## src/rtl/pwm_level_decoder.sv

```systemverilog
// PWM receive decoder: measures period/high time of pwm_in and publishes level = floor(8*high/period).
// Optional macro PWM_DEC_FILTER_EN: a quotient is published only after two consecutive periods agree.
module pwm_level_decoder #(
    parameter int CNT_W      = 16,
    parameter int TIMEOUT    = 50000,
    parameter int MIN_PERIOD = 4
) (
    input  logic             main_Clk50Mhz,
    input  logic             main_rst,
    input  logic             pwm_in,
    output logic [2:0]       level,
    output logic             valid,
    output logic             stuck,
    output logic [CNT_W-1:0] period_q,
    output logic [CNT_W-1:0] high_q
);

    typedef enum logic [1:0] {
        WAIT_EDGE = 2'd0,
        MEASURE   = 2'd1,
        DIVIDE    = 2'd2
    } state_e;

    localparam logic [CNT_W-1:0] CNT_MAX   = '1;
    localparam logic [CNT_W-1:0] IDLE_MAX  = CNT_W'(TIMEOUT);
    localparam logic [CNT_W-1:0] IDLE_LAST = CNT_W'(TIMEOUT - 1);
    localparam logic [CNT_W-1:0] MIN_P     = CNT_W'(MIN_PERIOD);

    state_e           state_q, state_d;
    logic             sync_q, s_q, s_dly_q;
    logic             rise, timeout_hit;
    logic             accept, div_busy, div_done, publish;
    logic [1:0]       step_q, step_d;
    logic [CNT_W-1:0] p_cnt_q, p_cnt_d, h_cnt_q, h_cnt_d;
    logic [CNT_W-1:0] div_p_q, div_p_d, div_h_q, div_h_d;
    logic [CNT_W:0]   rem_q, rem_d, rem_sh, rem_sub;
    logic [1:0]       quo_q, quo_d;
    logic             quo_bit;
    logic [2:0]       quo_full;
    logic [CNT_W-1:0] idle_q, idle_d;
    logic [2:0]       level_q, level_d;
    logic             valid_q, valid_d, stuck_q, stuck_d;
    logic [CNT_W-1:0] out_period_q, out_period_d, out_high_q, out_high_d;

    assign rise        = s_q & ~s_dly_q;
    assign timeout_hit = ~rise & (idle_q == IDLE_LAST);

    // One restoring-division step per DIVIDE cycle; H < P keeps the quotient within 3 bits.
    assign rem_sh   = rem_q << 1;
    assign quo_bit  = (rem_sh >= {1'b0, div_p_q});
    assign rem_sub  = quo_bit ? (rem_sh - {1'b0, div_p_q}) : rem_sh;
    assign quo_full = {quo_q, quo_bit};

    // FSM: state register
    // NOTE: the asynchronous clear covers the synchronizer and the divider too, so a reset mid-DIVIDE drops the partial result at once.
    always_ff @(posedge main_Clk50Mhz or negedge main_rst) begin
        if (!main_rst) state_q <= WAIT_EDGE;
        else           state_q <= state_d;
    end

    // FSM: next state
    always_comb begin
        state_d = state_q;
        unique case (state_q)
            WAIT_EDGE: if (rise) state_d = MEASURE;
            MEASURE:   if (rise && (p_cnt_q >= MIN_P)) state_d = DIVIDE;
            DIVIDE:    if (step_q == 2'd2) state_d = MEASURE;
            default:   state_d = WAIT_EDGE;
        endcase
        if (timeout_hit) state_d = WAIT_EDGE;
    end

    // FSM: control outputs
    always_comb begin
        accept   = 1'b0;
        div_busy = 1'b0;
        div_done = 1'b0;
        unique case (state_q)
            MEASURE: accept = rise && (p_cnt_q >= MIN_P);
            DIVIDE: begin
                div_busy = 1'b1;
                div_done = (step_q == 2'd2);
            end
            default: ;
        endcase
        if (timeout_hit) begin
            accept   = 1'b0;
            div_busy = 1'b0;
            div_done = 1'b0;
        end
    end

`ifdef PWM_DEC_FILTER_EN
    logic [2:0] cand_q, cand_d;
    logic       cand_vld_q, cand_vld_d;

    assign publish = div_done && cand_vld_q && (quo_full == cand_q);

    always_comb begin
        cand_d     = cand_q;
        cand_vld_d = cand_vld_q;
        if (div_done) begin
            cand_d     = quo_full;
            cand_vld_d = 1'b1;
        end
        // A stuck line starts agreement tracking afresh.
        if (timeout_hit) cand_vld_d = 1'b0;
    end

    always_ff @(posedge main_Clk50Mhz or negedge main_rst) begin
        if (!main_rst) begin
            cand_q     <= '0;
            cand_vld_q <= 1'b0;
        end else begin
            cand_q     <= cand_d;
            cand_vld_q <= cand_vld_d;
        end
    end
`else
    assign publish = div_done;
`endif

    // Datapath next-state
    // NOTE: every signal gets its default before any branch so no path infers a latch.
    always_comb begin
        p_cnt_d      = p_cnt_q;
        h_cnt_d      = h_cnt_q;
        div_p_d      = div_p_q;
        div_h_d      = div_h_q;
        rem_d        = rem_q;
        quo_d        = quo_q;
        step_d       = step_q;
        idle_d       = idle_q;
        level_d      = level_q;
        valid_d      = 1'b0;
        stuck_d      = stuck_q;
        out_period_d = out_period_q;
        out_high_d   = out_high_q;

        if (rise)                    idle_d = '0;
        else if (idle_q != IDLE_MAX) idle_d = idle_q + CNT_W'(1);

        if (timeout_hit || (state_q == WAIT_EDGE && !rise)) begin
            p_cnt_d = '0;
            h_cnt_d = '0;
        end else if (rise) begin
            p_cnt_d = CNT_W'(1);
            h_cnt_d = CNT_W'(1);
        end else begin
            if (p_cnt_q != CNT_MAX)        p_cnt_d = p_cnt_q + CNT_W'(1);
            if (s_q && h_cnt_q != CNT_MAX) h_cnt_d = h_cnt_q + CNT_W'(1);
        end

        if (accept) begin
            div_p_d = p_cnt_q;
            div_h_d = h_cnt_q;
            rem_d   = {1'b0, h_cnt_q};
            quo_d   = '0;
            step_d  = '0;
        end else if (div_busy) begin
            rem_d  = rem_sub;
            quo_d  = quo_full[1:0];
            step_d = step_q + 2'd1;
        end

        if (publish) begin
            level_d      = quo_full;
            out_period_d = div_p_q;
            out_high_d   = div_h_q;
            valid_d      = 1'b1;
        end

        if (timeout_hit) begin
            stuck_d = 1'b1;
            level_d = s_q ? 3'd7 : 3'd0;
            valid_d = 1'b1;
        end else if (rise) begin
            stuck_d = 1'b0;
        end
    end

    always_ff @(posedge main_Clk50Mhz or negedge main_rst) begin
        if (!main_rst) begin
            sync_q       <= 1'b0;
            s_q          <= 1'b0;
            s_dly_q      <= 1'b0;
            p_cnt_q      <= '0;
            h_cnt_q      <= '0;
            div_p_q      <= '0;
            div_h_q      <= '0;
            rem_q        <= '0;
            quo_q        <= '0;
            step_q       <= '0;
            idle_q       <= '0;
            level_q      <= '0;
            valid_q      <= 1'b0;
            stuck_q      <= 1'b0;
            out_period_q <= '0;
            out_high_q   <= '0;
        end else begin
            sync_q       <= pwm_in;
            s_q          <= sync_q;
            s_dly_q      <= s_q;
            p_cnt_q      <= p_cnt_d;
            h_cnt_q      <= h_cnt_d;
            div_p_q      <= div_p_d;
            div_h_q      <= div_h_d;
            rem_q        <= rem_d;
            quo_q        <= quo_d;
            step_q       <= step_d;
            idle_q       <= idle_d;
            level_q      <= level_d;
            valid_q      <= valid_d;
            stuck_q      <= stuck_d;
            out_period_q <= out_period_d;
            out_high_q   <= out_high_d;
        end
    end

    assign level    = level_q;
    assign valid    = valid_q;
    assign stuck    = stuck_q;
    assign period_q = out_period_q;
    assign high_q   = out_high_q;

endmodule

```

## config.mk

```make
export PLATFORM = ihp-sg13g2
export DESIGN_NAME = pwm_level_decoder
export DESIGN_NICKNAME = d
export VERILOG_FILES = /design/src/rtl/pwm_level_decoder.sv
export SDC_FILE = /design/constraint.sdc
export NUM_CORES = 1
export LEC_CHECK = 0
export BUFFER_PORTS_ARGS = -buffer_cell sg13g2_buf_4
export CAP_MARGIN = 10
export CORE_MARGIN = 18
export CORE_UTILIZATION = 44
export CTS_CLUSTER_DIAMETER = 200
export DETAILED_ROUTE_END_ITERATION = 6
export PLACE_DENSITY = 0.75
export SYNTH_ARGS = -nofsm -noshare
export SYNTH_HDL_FRONTEND = slang
export SYNTH_SLANG_ARGS = --single-unit
```

## constraint.sdc

```tcl
create_clock -name main_Clk50Mhz -period 1.92 [get_ports main_Clk50Mhz]
set_clock_uncertainty 0.15 [all_clocks]
set_input_delay 0.192 -clock main_Clk50Mhz [delete_from_list [all_inputs] [get_ports main_Clk50Mhz]]
set_output_delay 0.192 -clock main_Clk50Mhz [all_outputs]
set_load 0.02 [all_outputs]
```

# ---- After elaboration in Yosys (flattened, before gate mapping)
# Index checks and enable logic that the tools add are counted.
dict set report op_classes {
  addsub 5
  n_lt_le_gt_ge 2
  n_eq_ne 10
  n_mux 33
  bitwise 4
  reduce_logical 13
}
# cell n
set ops {}
lappend ops {{16-bit two-way mux} 11}
lappend ops {{16-bit by 1-bit adder with 16-bit output (second input constant)} 3}
lappend ops {{16-bit != test (second input constant)} 3}
lappend ops {{17-bit by 16-bit >= comparator with 1-bit output} 1}
lappend ops {{16-bit == test (second input constant)} 1}
lappend ops {{16-bit by 3-bit >= comparator with 1-bit output (second input constant)} 1}
lappend ops {{2-bit two-way mux} 8}
lappend ops {{16-bit subtractor} 1}
lappend ops {{1-bit two-way mux} 10}
lappend ops {{3-bit two-way mux} 3}
lappend ops {{3-bit != test (second input constant)} 3}
lappend ops {{2-bit nonzero test} 4}
lappend ops {{2-bit one-hot mux with 3 select lines} 1}
lappend ops {{3-bit nonzero test} 2}
lappend ops {{2-bit == test (second input constant)} 2}
lappend ops {{1-bit logical AND} 3}
lappend ops {{3-bit AND reduction} 1}
lappend ops {{2-bit by 1-bit adder with 2-bit output (second input constant)} 1}
lappend ops {{1-bit bitwise AND} 2}
lappend ops {{2-bit by 1-bit == test with 1-bit output (second input constant)} 1}
lappend ops {{2-bit zero test} 1}
lappend ops {{1-bit inverter} 2}
lappend ops {{1-bit zero test} 1}
lappend ops {{1-bit logical OR} 1}
dict set report totals {
  ff_bits 142
  in_bits 3
  output_inout_bits 37
}

# ---- Longest topological paths before layout
# Gate-level depths: netlist (run 1).
dict set report depth {
  ltp_word 7
  depth_mapped 12
  mapped_depth_nobuf 10
}

# ---- Worst setup path before layout (run 1)
# Ideal clock, no wire load.
dict set report synth_timing {
  path_type {flip-flop to flip-flop}
  from {register rem_q[4]}
  to {register rem_q[12]}
  setup_ps 122
  t_arrival_ps 1643
  required_ps 1648
  setup_slack_ps 5
  path_stages_with_launch 12
  synth_period_minus_slack_ps 1915
  path_cell_list {dfrbpq_1 buf_2 xor2_1 or4_1 a221oi_1 a221oi_1 a221oi_1 o21ai_1 a221oi_1 xor2_1 or4_1 nand3_1}
}
dict set report synth_via {
  elab_chain_cells 4
  word_cells_on_any_way 5
  cone_classes {add/sub (1); order compare (1); mux (3)}
}
# item line_no
set synth_rtl {}
lappend synth_rtl {{start: declaration} 36} ;# logic [CNT_W:0] rem_q, rem_d, rem_sh, rem_sub;
lappend synth_rtl {{start signal: assignment} 208} ;# rem_q <= rem_d;
lappend synth_rtl {{16-bit subtractor / 17-bit by 16-bit >= comparator with 1-bit output (equally long branches)} {51, 50}}
lappend synth_rtl {{16-bit two-way mux (*)} 51} ;# assign rem_sub = quo_bit ? (rem_sh - {1'b0, div_p_q}) : rem_sh;
lappend synth_rtl {{16-bit two-way mux (*)} 160} ;# end else if (div_busy) begin
lappend synth_rtl {{16-bit two-way mux (*)} 154} ;# if (accept) begin
# Every way passes the cells marked *; elsewhere a longest branch is shown, timed or not. The select of a mux whose other input is x is not followed.
# A chain may end at the register's enable or synchronous reset.

# ---- Worst setup path after layout (run 1)
dict set report layout_timing {
  from {register div_p_q[4]}
  to {register rem_q[13]}
}
dict set report layout_via {
  elab_chain_cells 4
  word_cells_on_any_way 5
  cone_classes {add/sub (1); order compare (1); mux (3)}
}
# item line_no
set layout_rtl {}
lappend layout_rtl {{start: declaration} 35} ;# logic [CNT_W-1:0] div_p_q, div_p_d, div_h_q, div_h_d;
lappend layout_rtl {{start signal: assignment} 206} ;# div_p_q <= div_p_d;
lappend layout_rtl {{16-bit subtractor / 17-bit by 16-bit >= comparator with 1-bit output (equally long branches)} {51, 50}}
lappend layout_rtl {{16-bit two-way mux (*)} 51}
lappend layout_rtl {{16-bit two-way mux (*)} 160}
lappend layout_rtl {{16-bit two-way mux (*)} 154}
# Marked as above.

==> results.tsv, run 1 <==
metric	value	unit
syn_inst	720	
drv_fanout	1	
syn-cell-area	0.0130	sq mm
htree_levels	5	
place_inst	816	
violations	fanout limit, setup timing	
route.detailed.drc	0	
initial_core_util	44.6	%
die_area	0.0432	sq mm
synth_commonest_cells	142 x dfrbpq_1, 75 x nor2_1, 56 x nand2_1	
drt-initial-drc-count	278	
fmax	0.488	GHz
max-vdd-ir-drop	14.9	mV
p_leak	939	nW
cts_root_buf	buf_8	
yosysTopAreaCell	dfrbpq_1	
clk_latency	0.37	ns
hold_viol	0	
hpwl	17500	microns
gp_congestion	0.494	
synth.top_cell.area_share	53.5	%
relSlewSlack	88.1	%
period_needed	2.05	ns
grt_overflow	0	
synth_warnings	1	
die_w	208	microns
critPathKind	register to register	
drt_pre_antenna_iters	4	
tapCellCount	0	
required	2.00	ns
synth_cell_types	37	
clk_pin_slew	0.03	ns
finalWorstSetupSlack	-0.129	ns
maxSlewViolCount	0	
drtAntennaViolNets	0	
pre_cts_ws	-0.0503	ns
worst-path-buf-inv	1	
outcome	finished, violations left	
final_design_area_no_fill	0.0159	sq mm
top_level_ports	40	
vias_per_cell	6.27	
die_h	208	microns
core_area	0.0291	sq mm
syn_nets	723	
grt_pass1_wl	36900	microns
postRouteWirelength	23700	microns
cts_buffers	49	
antenna_found_initial	0	
track_usage	7.39	%
clkSinkCount	142	
cpPeakStageDelay	0.23	ns
fin_nets	889	
p_per_area	734	mW/mm^2
rows	45	
path_max_fanout	3	
yosysMostFrequentCell	dfrbpq_1	
cap_violations	0	
placed_cell_area	0.0140	sq mm
yosys-top-cells-area	dfrbpq_1 53%, mux2_1 6.7%, xnor2_1 4.2%	
via_count	5630	
port_buffers	39	
startpoint_type	register	
ys.flop_type	dfrbpq_1	
setup_violations	3	
insertedDiodeCount	0	
min_period_over_period	107	%
min_path_type	register to register	
tritoncts	done	
wl_per_cell	26.4	microns
rsz0062_at_grt	true	
crit_chain	xor2_1, or4_1, a221oi_1, a221oi_1, a221oi_1, buf_2, o21ai_1, a221oi_1, o21ai_1, o21ai_1, nand4_1	
worst_pin_slew	0.297	ns
syn2layout_area_growth	22.2	%
arrival	2.13	ns
clk_path_buf_depth	3	
crit_top_cell	a221oi_1	
crit_family	compound AO/OA/AOI/OAI gates	
crit_slowest_cell	or4_1	
endpoint_kind	register	
layout-drive-gt1-share	17.3	%
ys_ff_latch	142	
grt_max_degree	17	
first_global_vias	5678	
ys_seq_area_share	53.5	%
instances_no_fill	898	
avgSynthCellArea	18.1	sq um
## power breakdown
part	internal, W	total [W]	switching [W]
combinational	0.00168	0.00350	0.00182
clock	0.00249	0.00355	0.00106
sequential	0.00443	0.00461	0.000179
## cell families after synthesis
logic type	synth area share (%)
flops	53.5
xor+xnor	8.26
mux	7.00
simple gates	16.8
buf+inv	5.19
compound gates	9.27
## flip-flops by register name, summed over array words and instances (netlist names)
signal    cells
div_h_q      16
div_p_q      16
h_cnt_q      16
high_q       16
idle_q       16
level         3
p_cnt_q      16
period_q     16
quo_q         2
rem_q        16
s_dly_q       1
s_q           1
state_q       2
step_q        2
stuck         1
sync_q        1
valid         1
## through the flow
step | power [W] | hold slack, ns | util [%] | setup TNS (ns)
floorplan | 0.00663 | 0.0336 | - | 0
global placement | 0.00754 | 0.0354 | 48.0 | -0.0341
detailed placement | 0.00761 | 0.0369 | 48.0 | -0.119
CTS | 0.0114 | 0.00408 | 53.7 | -0.125
global route | 0.0122 | 0.0578 | 54.5 | -0.733
finish | 0.0117 | 0.0477 | 54.5 | -0.321
## worst register-to-register path: stages, from the launching register on
cell,delay [ns]
dfrbpq_2,0.19
xor2_1,0.11
or4_1,0.23
a221oi_1,0.14
a221oi_1,0.14
a221oi_1,0.16
buf_2,0.13
o21ai_1,0.09
a221oi_1,0.23
o21ai_1,0.15
o21ai_1,0.07
nand4_1,0.14
## timing repair
action,4_1_cts,5_1_grt
setup buffers,6,12
hold buffers,1,1
gates resized for setup,4,38
endpoints found under the setup margin,6,38
pin swaps,3,32
endpoints found under the hold margin,1,2
## metal layers
layer   vias to the layer above  global-route usage, %  routed length, microns  share of wire [%]
Metal1                     2923                      -                       -                  -
Metal2                     2553                   18.1                   12600                 53
Metal3                      154                   11.9                   10100                 43
Metal4                        0                  0.289                     999                4.2
Metal5                        -                      0                       0                  0
## cell type report
class | instances | area [sq um]
Fill cell | 1576 | 13300
Sequential cell | 142 | 6970
Multi-Input combinational cell | 491 | 5460
Timing Repair Buffer | 176 | 1740
Clock buffer | 49 | 1500
Inverter | 26 | 143
Clock inverter | 14 | 76.2
## cell usage in the layout (no fill, tap or decap), types with 29 or more instances in the layout
cell type    n
inv_1       39
xnor2_1     38
dfrbpq_1   133
o21ai_1     54
buf_1      105
buf_4       42
mux2_1      48
nand3_1     29
nor2_1      71
xor2_1      36
buf_8       39
nand2_1     53
## final timing paths
path,from,slack [ns],endpoint,cells past startpoint
worst min register to register,sync_q$_DFF_PN0_,0.05,s_q$_DFF_PN0_,0
worst min-delay path,sync_q$_DFF_PN0_,0.05,s_q$_DFF_PN0_,0
worst max register to register,div_p_q[4]$_DFFE_PN0P_,-0.13,rem_q[13]$_DFFE_PN0P_,11
min in group asynchronous,main_rst,0.39,period_q[6]$_DFFE_PN0P_,3
max in group asynchronous,main_rst,0.75,h_cnt_q[7]$_DFFE_PN0P_,5
worst max-delay path,div_p_q[4]$_DFFE_PN0P_,-0.13,rem_q[13]$_DFFE_PN0P_,11
Note: power is estimated with default switching activity, not from simulation.
==> inputs of run 2 (changes only) <==
CORE_MARGIN = not set   (was 18)
==> run 2 against run 1 <==
Against the previous run:
- the run still ends with fanout limit, setup timing unresolved
- core utilization is 0.82 points higher
- cell count is 2.6% higher
- clock-buffer cell count stayed put
- critical endpoint unchanged
- critical path depth stayed put
- global-route usage is 0.19 points higher
- fmax is 2.8% higher
- die area is 0.96% lower
- sequential share of layout area is 0.63 points lower
- via count is 1.6% higher
==> results.tsv, run 2 (synthesized netlist as in run 1, its figures left out) <==
metric	value	unit
outcome	finished, violations left	
violations	fanout limit, setup timing	
crit_top_cell	a221oi_1	
final_design_area_no_fill	0.0161	sq mm
hold_viol	0	
track_usage	7.58	%
drt-initial-drc-count	344	
vias_per_cell	6.21	
relSlewSlack	84.9	%
startpoint_type	register	
crit_slowest_cell	or4_1	
clk_path_buf_depth	3	
route.detailed.drc	0	
rsz0062_at_grt	true	
cap_violations	0	
layout-drive-gt1-share	17.5	%
insertedDiodeCount	0	
tritoncts	done	
antenna_found_initial	0	
min_period_over_period	104	%
crit_family	compound AO/OA/AOI/OAI gates	
grt_max_degree	17	
use_metal3	12.0	%
clk_pin_slew	0.03	ns
crit_chain	nor2b_2, or4_1, a221oi_1, a221oi_1, a221oi_1, buf_2, o21ai_1, a221oi_1, o21ai_1, a21o_2, nand4_1	
grt_pass1_wl	37300	microns
arrival	2.09	ns
die_h	207	microns
fmax	0.502	GHz
top_usage_layer	Metal2	
max-vdd-ir-drop	11.7	mV
hpwl	17700	microns
setup_violations	4	
clkSinkCount	142	
top_level_ports	40	
placed_cell_area	0.0142	sq mm
htree_levels	5	
p_per_area	741	mW/mm^2
required	2.02	ns
clk_latency	0.37	ns
worst_hold_path.num_cells	0	
via_count	5721	
postRouteWirelength	24300	microns
cp.depth	11	
finalWorstSetupSlack	-0.0740	ns
mostFrequentLayoutCells	131 x dfrbpq_1, 128 x buf_1, 71 x nor2_1	
drtAntennaViolNets	0	
syn2layout_area_growth	24.0	%
cts_root_buf	buf_8	
critPathKind	register to register	
port_buffers	39	
metal2_usage	19.0	%
die_area	0.0428	sq mm
worst_pin_slew	0.378	ns
drv_fanout	1	
grt_overflow	0	
worstRegToRegCells	11	
gp_congestion	0.483	
initial_core_util	44.6	%
first_global_vias	5733	
tapCellCount	0	
p_total	0.0119	W
period_needed	1.99	ns
worst-path-buf-inv	1	
p_leak	937	nW
cpPeakStageDelay	0.23	ns
endpoint_kind	register	
final_common_cell	dfrbpq_1	
rows	45	
die_w	207	microns
fin_nets	912	
use_metal4	0.0729	%
min_path_type	register to register	
core_area	0.0291	sq mm
wl_per_cell	26.4	microns
drt_pre_antenna_iters	4	
maxSlewViolCount	0	
cts_buffers	49	
path_max_fanout	5	
run 2: area by class of cell:
| type | instances | area [sq um] |
|---|---|---|
| clock inverter | 14 | 76.2 |
| inverter | 26 | 143 |
| timing repair buffer | 199 | 1950 |
| fill | 1510 | 13000 |
| clock buffer | 49 | 1500 |
| multi-input combinational | 491 | 5480 |
| sequential | 142 | 6980 |
run 2: per-layer routing:
layer	wire (microns)	up-vias	part of all wire, %
Metal5	52	-	0.21
Metal4	985	4	4.1
Metal3	10500	170	43
Metal2	12800	2581	53
Metal1	-	2966	-
run 2: repair_timing:
action                                 4_1_cts  5_1_grt
endpoints found under the hold margin        2        0
pin swaps                                    9       31
resized for setup                            7       41
setup buffers                                5        9
setup endpoints to repair                    8       19
hold buffers                                 2        0
run 2: worst paths after layout:
check	endpoint	slack (ns)	start
setup / recovery	rem_q[13]$_DFFE_PN0P_	-0.07	div_p_q[6]$_DFFE_PN0P_
hold / removal	s_q$_DFF_PN0_	0.04	sync_q$_DFF_PN0_
setup reg to reg	rem_q[13]$_DFFE_PN0P_	-0.07	div_p_q[6]$_DFFE_PN0P_
hold reg to reg	s_q$_DFF_PN0_	0.04	sync_q$_DFF_PN0_
max in group asynchronous	div_h_q[13]$_DFFE_PN0P_	0.77	main_rst
min in group asynchronous	rem_q[15]$_DFFE_PN0P_	0.37	main_rst
run 2: through the flow:
stage                     hold WS, ns  worst slack [ns]  instances  TNS, ns  utilization (%)
after floorplan                0.0336           0.00476        720        0                -
after global placement         0.0348           -0.0234        843  -0.0234             48.8
after detailed placement       0.0342           -0.0763        843   -0.147             48.8
after CTS                      0.0352           -0.0650        913   -0.120             54.5
after global routing           0.0422            -0.213        921    -1.35             55.3
final                          0.0382           -0.0740        921   -0.194             55.3
run 2: where the power goes:
part           total, W  internal, W  switching, W
combinational   0.00380      0.00183       0.00196
sequential      0.00460      0.00443      0.000168
clock           0.00355      0.00249       0.00106
==> inputs of run 3 (changes only) <==
clock period = 1.7 ns   (was 1.92 ns; I/O delays follow)
==> run 3 against run 2 <==
Against the previous run:
- the flow still finishes with violations (fanout limit, setup timing)
- die area did not move
- clock-buffer cell count did not move
- core utilization rose by 3.4 points
- worst hold slack improved by 0.0048 ns
- global-route usage rose by 0.56 points
- sequential power rose by 13%
- sequential share of layout area fell by 2.5 points
- via count rose by 7.9%
- setup slack got worse by 0.29 ns
- non-clock buffer count rose by 82
- critical endpoint is now rem_q[12]$_DFFE_PN0P_
- largest cell class unchanged
- highest routed layer unchanged
==> results.tsv, run 3 (synthesized netlist as in run 1, its figures left out) <==
metric	value	unit
period_needed	2.06	ns
route.detailed.drc	0	
crit_family	compound AO/OA/AOI/OAI gates	
via_count	6171	
drt-initial-drc-count	447	
fin_nets	994	
worst-path-buf-inv	2	
place_inst	896	
track_usage	8.14	%
placed_cell_area	0.0147	sq mm
first_global_vias	6064	
p_per_area	837	mW/mm^2
hpwl	18300	microns
cts_buffers	49	
port_buffers	39	
drv_fanout	1	
clk_latency	0.37	ns
postRouteWirelength	26500	microns
core_area	0.0291	sq mm
syn2layout_area_growth	31.6	%
tapCellCount	0	
dr_wl_metal3	10700	microns
violations	fanout limit, setup timing	
relSlewSlack	90.1	%
highest_layer	Metal5	
pre_cts_ws	-0.301	ns
final_common_cell	buf_1	
die_h	207	microns
top_level_ports	40	
initial_core_util	44.6	%
cts_root_buf	buf_8	
crit_chain	buf_1, nor2b_2, o21ai_1, a221oi_1, a221oi_1, a221oi_1, buf_2, o21ai_1, a221oi_1, xor2_1, or4_1, nand3_1	
worst_pin_slew	0.248	ns
hold_viol	0	
gp_congestion	0.468	
htree_levels	5	
utilization	58.7	%
cap_violations	0	
crit_slowest_cell	a221oi_1	
arrival	2.16	ns
wl_per_cell	26.4	microns
clkSinkCount	142	
die_area	0.0428	sq mm
die_w	207	microns
endpoint_kind	register	
instances_no_fill	1003	
setup_violations	18	
wl_metal2	14100	microns
num-fill-cells	1425	
path_max_fanout	3	
fmax	0.485	GHz
vias_per_cell	6.15	
final_design_area_no_fill	0.0171	sq mm
grt_overflow	0	
clk_pin_slew	0.03	ns
rsz0062_at_grt	true	
p_leak	897	nW
power_switching	0.00391	W
mostFrequentLayoutCells	193 x buf_1, 128 x dfrbpq_1, 58 x nor2_1	
crit_top_cell	a221oi_1	
tritoncts	done	
drt_pre_antenna_iters	4	
switching_share	27.3	%
pwr-share-clk	28.1	%
route.metal4.wl	1680	microns
min_path_type	register to register	
grt_max_degree	17	
insertedDiodeCount	0	
maxSlewViolCount	0	
max-vdd-ir-drop	22.7	mV
required	1.80	ns
grt_pass1_wl	40100	microns
clk_path_buf_depth	3	
cpPeakStageDelay	0.21	ns
outcome	finished, violations left	
internal-power	0.0104	W
layout-drive-gt1-share	20.2	%
power_frac_seq	36.2	%
rows	45	
power_frac_comb	35.8	%
startpoint_type	register	
min_period_over_period	121	%
critPathKind	register to register	
drtAntennaViolNets	0	
antenna_found_initial	0	
finalWorstSetupSlack	-0.361	ns
run 3: cell type report:
cell class	count	area [sq um]	share of cell area, %
clock inverter	14	76.2	0.445
clock buffer	49	1500	8.79
sequential	142	6980	40.8
inverter	26	143	0.837
multi-input combinational	491	5570	32.5
timing repair buffer	281	2840	16.6
run 3: layer usage:
metal	global-route usage, %	vias to the layer above
Metal1	-	3137
Metal2	20.9	2779
Metal3	12.2	253
Metal4	0.406	2
Metal5	0	-
run 3: power groups by stage:
stage	Clock [W]	Sequential (W)	Combinational [W]
6_report	0.00402	0.00518	0.00512
5_1_grt	0.00423	0.00521	0.00548
4_1_cts	0.00404	0.00517	0.00463
3_5_place_dp	0	0.00520	0.00373
3_3_place_gp	0	0.00519	0.00368
2_1_floorplan	0	0.00515	0.00262
run 3: final timing paths:
| kind | start | end | slack (ns) | depth (start not counted) |
|---|---|---|---|---|
| worst min-delay path | sync_q$_DFF_PN0_ | s_q$_DFF_PN0_ | 0.04 | 0 |
| min in group asynchronous | main_rst | rem_q[12]$_DFFE_PN0P_ | 0.25 | 2 |
| worst max-delay path | div_p_q[4]$_DFFE_PN0P_ | rem_q[12]$_DFFE_PN0P_ | -0.36 | 12 |
| max in group asynchronous | main_rst | div_p_q[3]$_DFFE_PN0P_ | 0.60 | 4 |
| worst max register to register | div_p_q[4]$_DFFE_PN0P_ | rem_q[12]$_DFFE_PN0P_ | -0.36 | 12 |
| worst min register to register | sync_q$_DFF_PN0_ | s_q$_DFF_PN0_ | 0.04 | 0 |
run 3: per-stage QoR:
stage	hold slack (ns)	total power, W	setup TNS (ns)
2_1_floorplan	0.0336	0.00777	-1.01
6_report	0.0430	0.0143	-4.77
4_1_cts	0.0449	0.0138	-2.37
3_5_place_dp	0.0378	0.00893	-4.54
3_3_place_gp	0.0344	0.00887	-2.19
5_1_grt	0.0491	0.0149	-7.70
run 3: what timing repair did:
item	CTS	global route
pin swaps	26	27
hold endpoints to repair	2	0
setup buffers	29	23
endpoints found under the setup margin	28	63
gates resized for setup	36	50
hold buffers	2	0
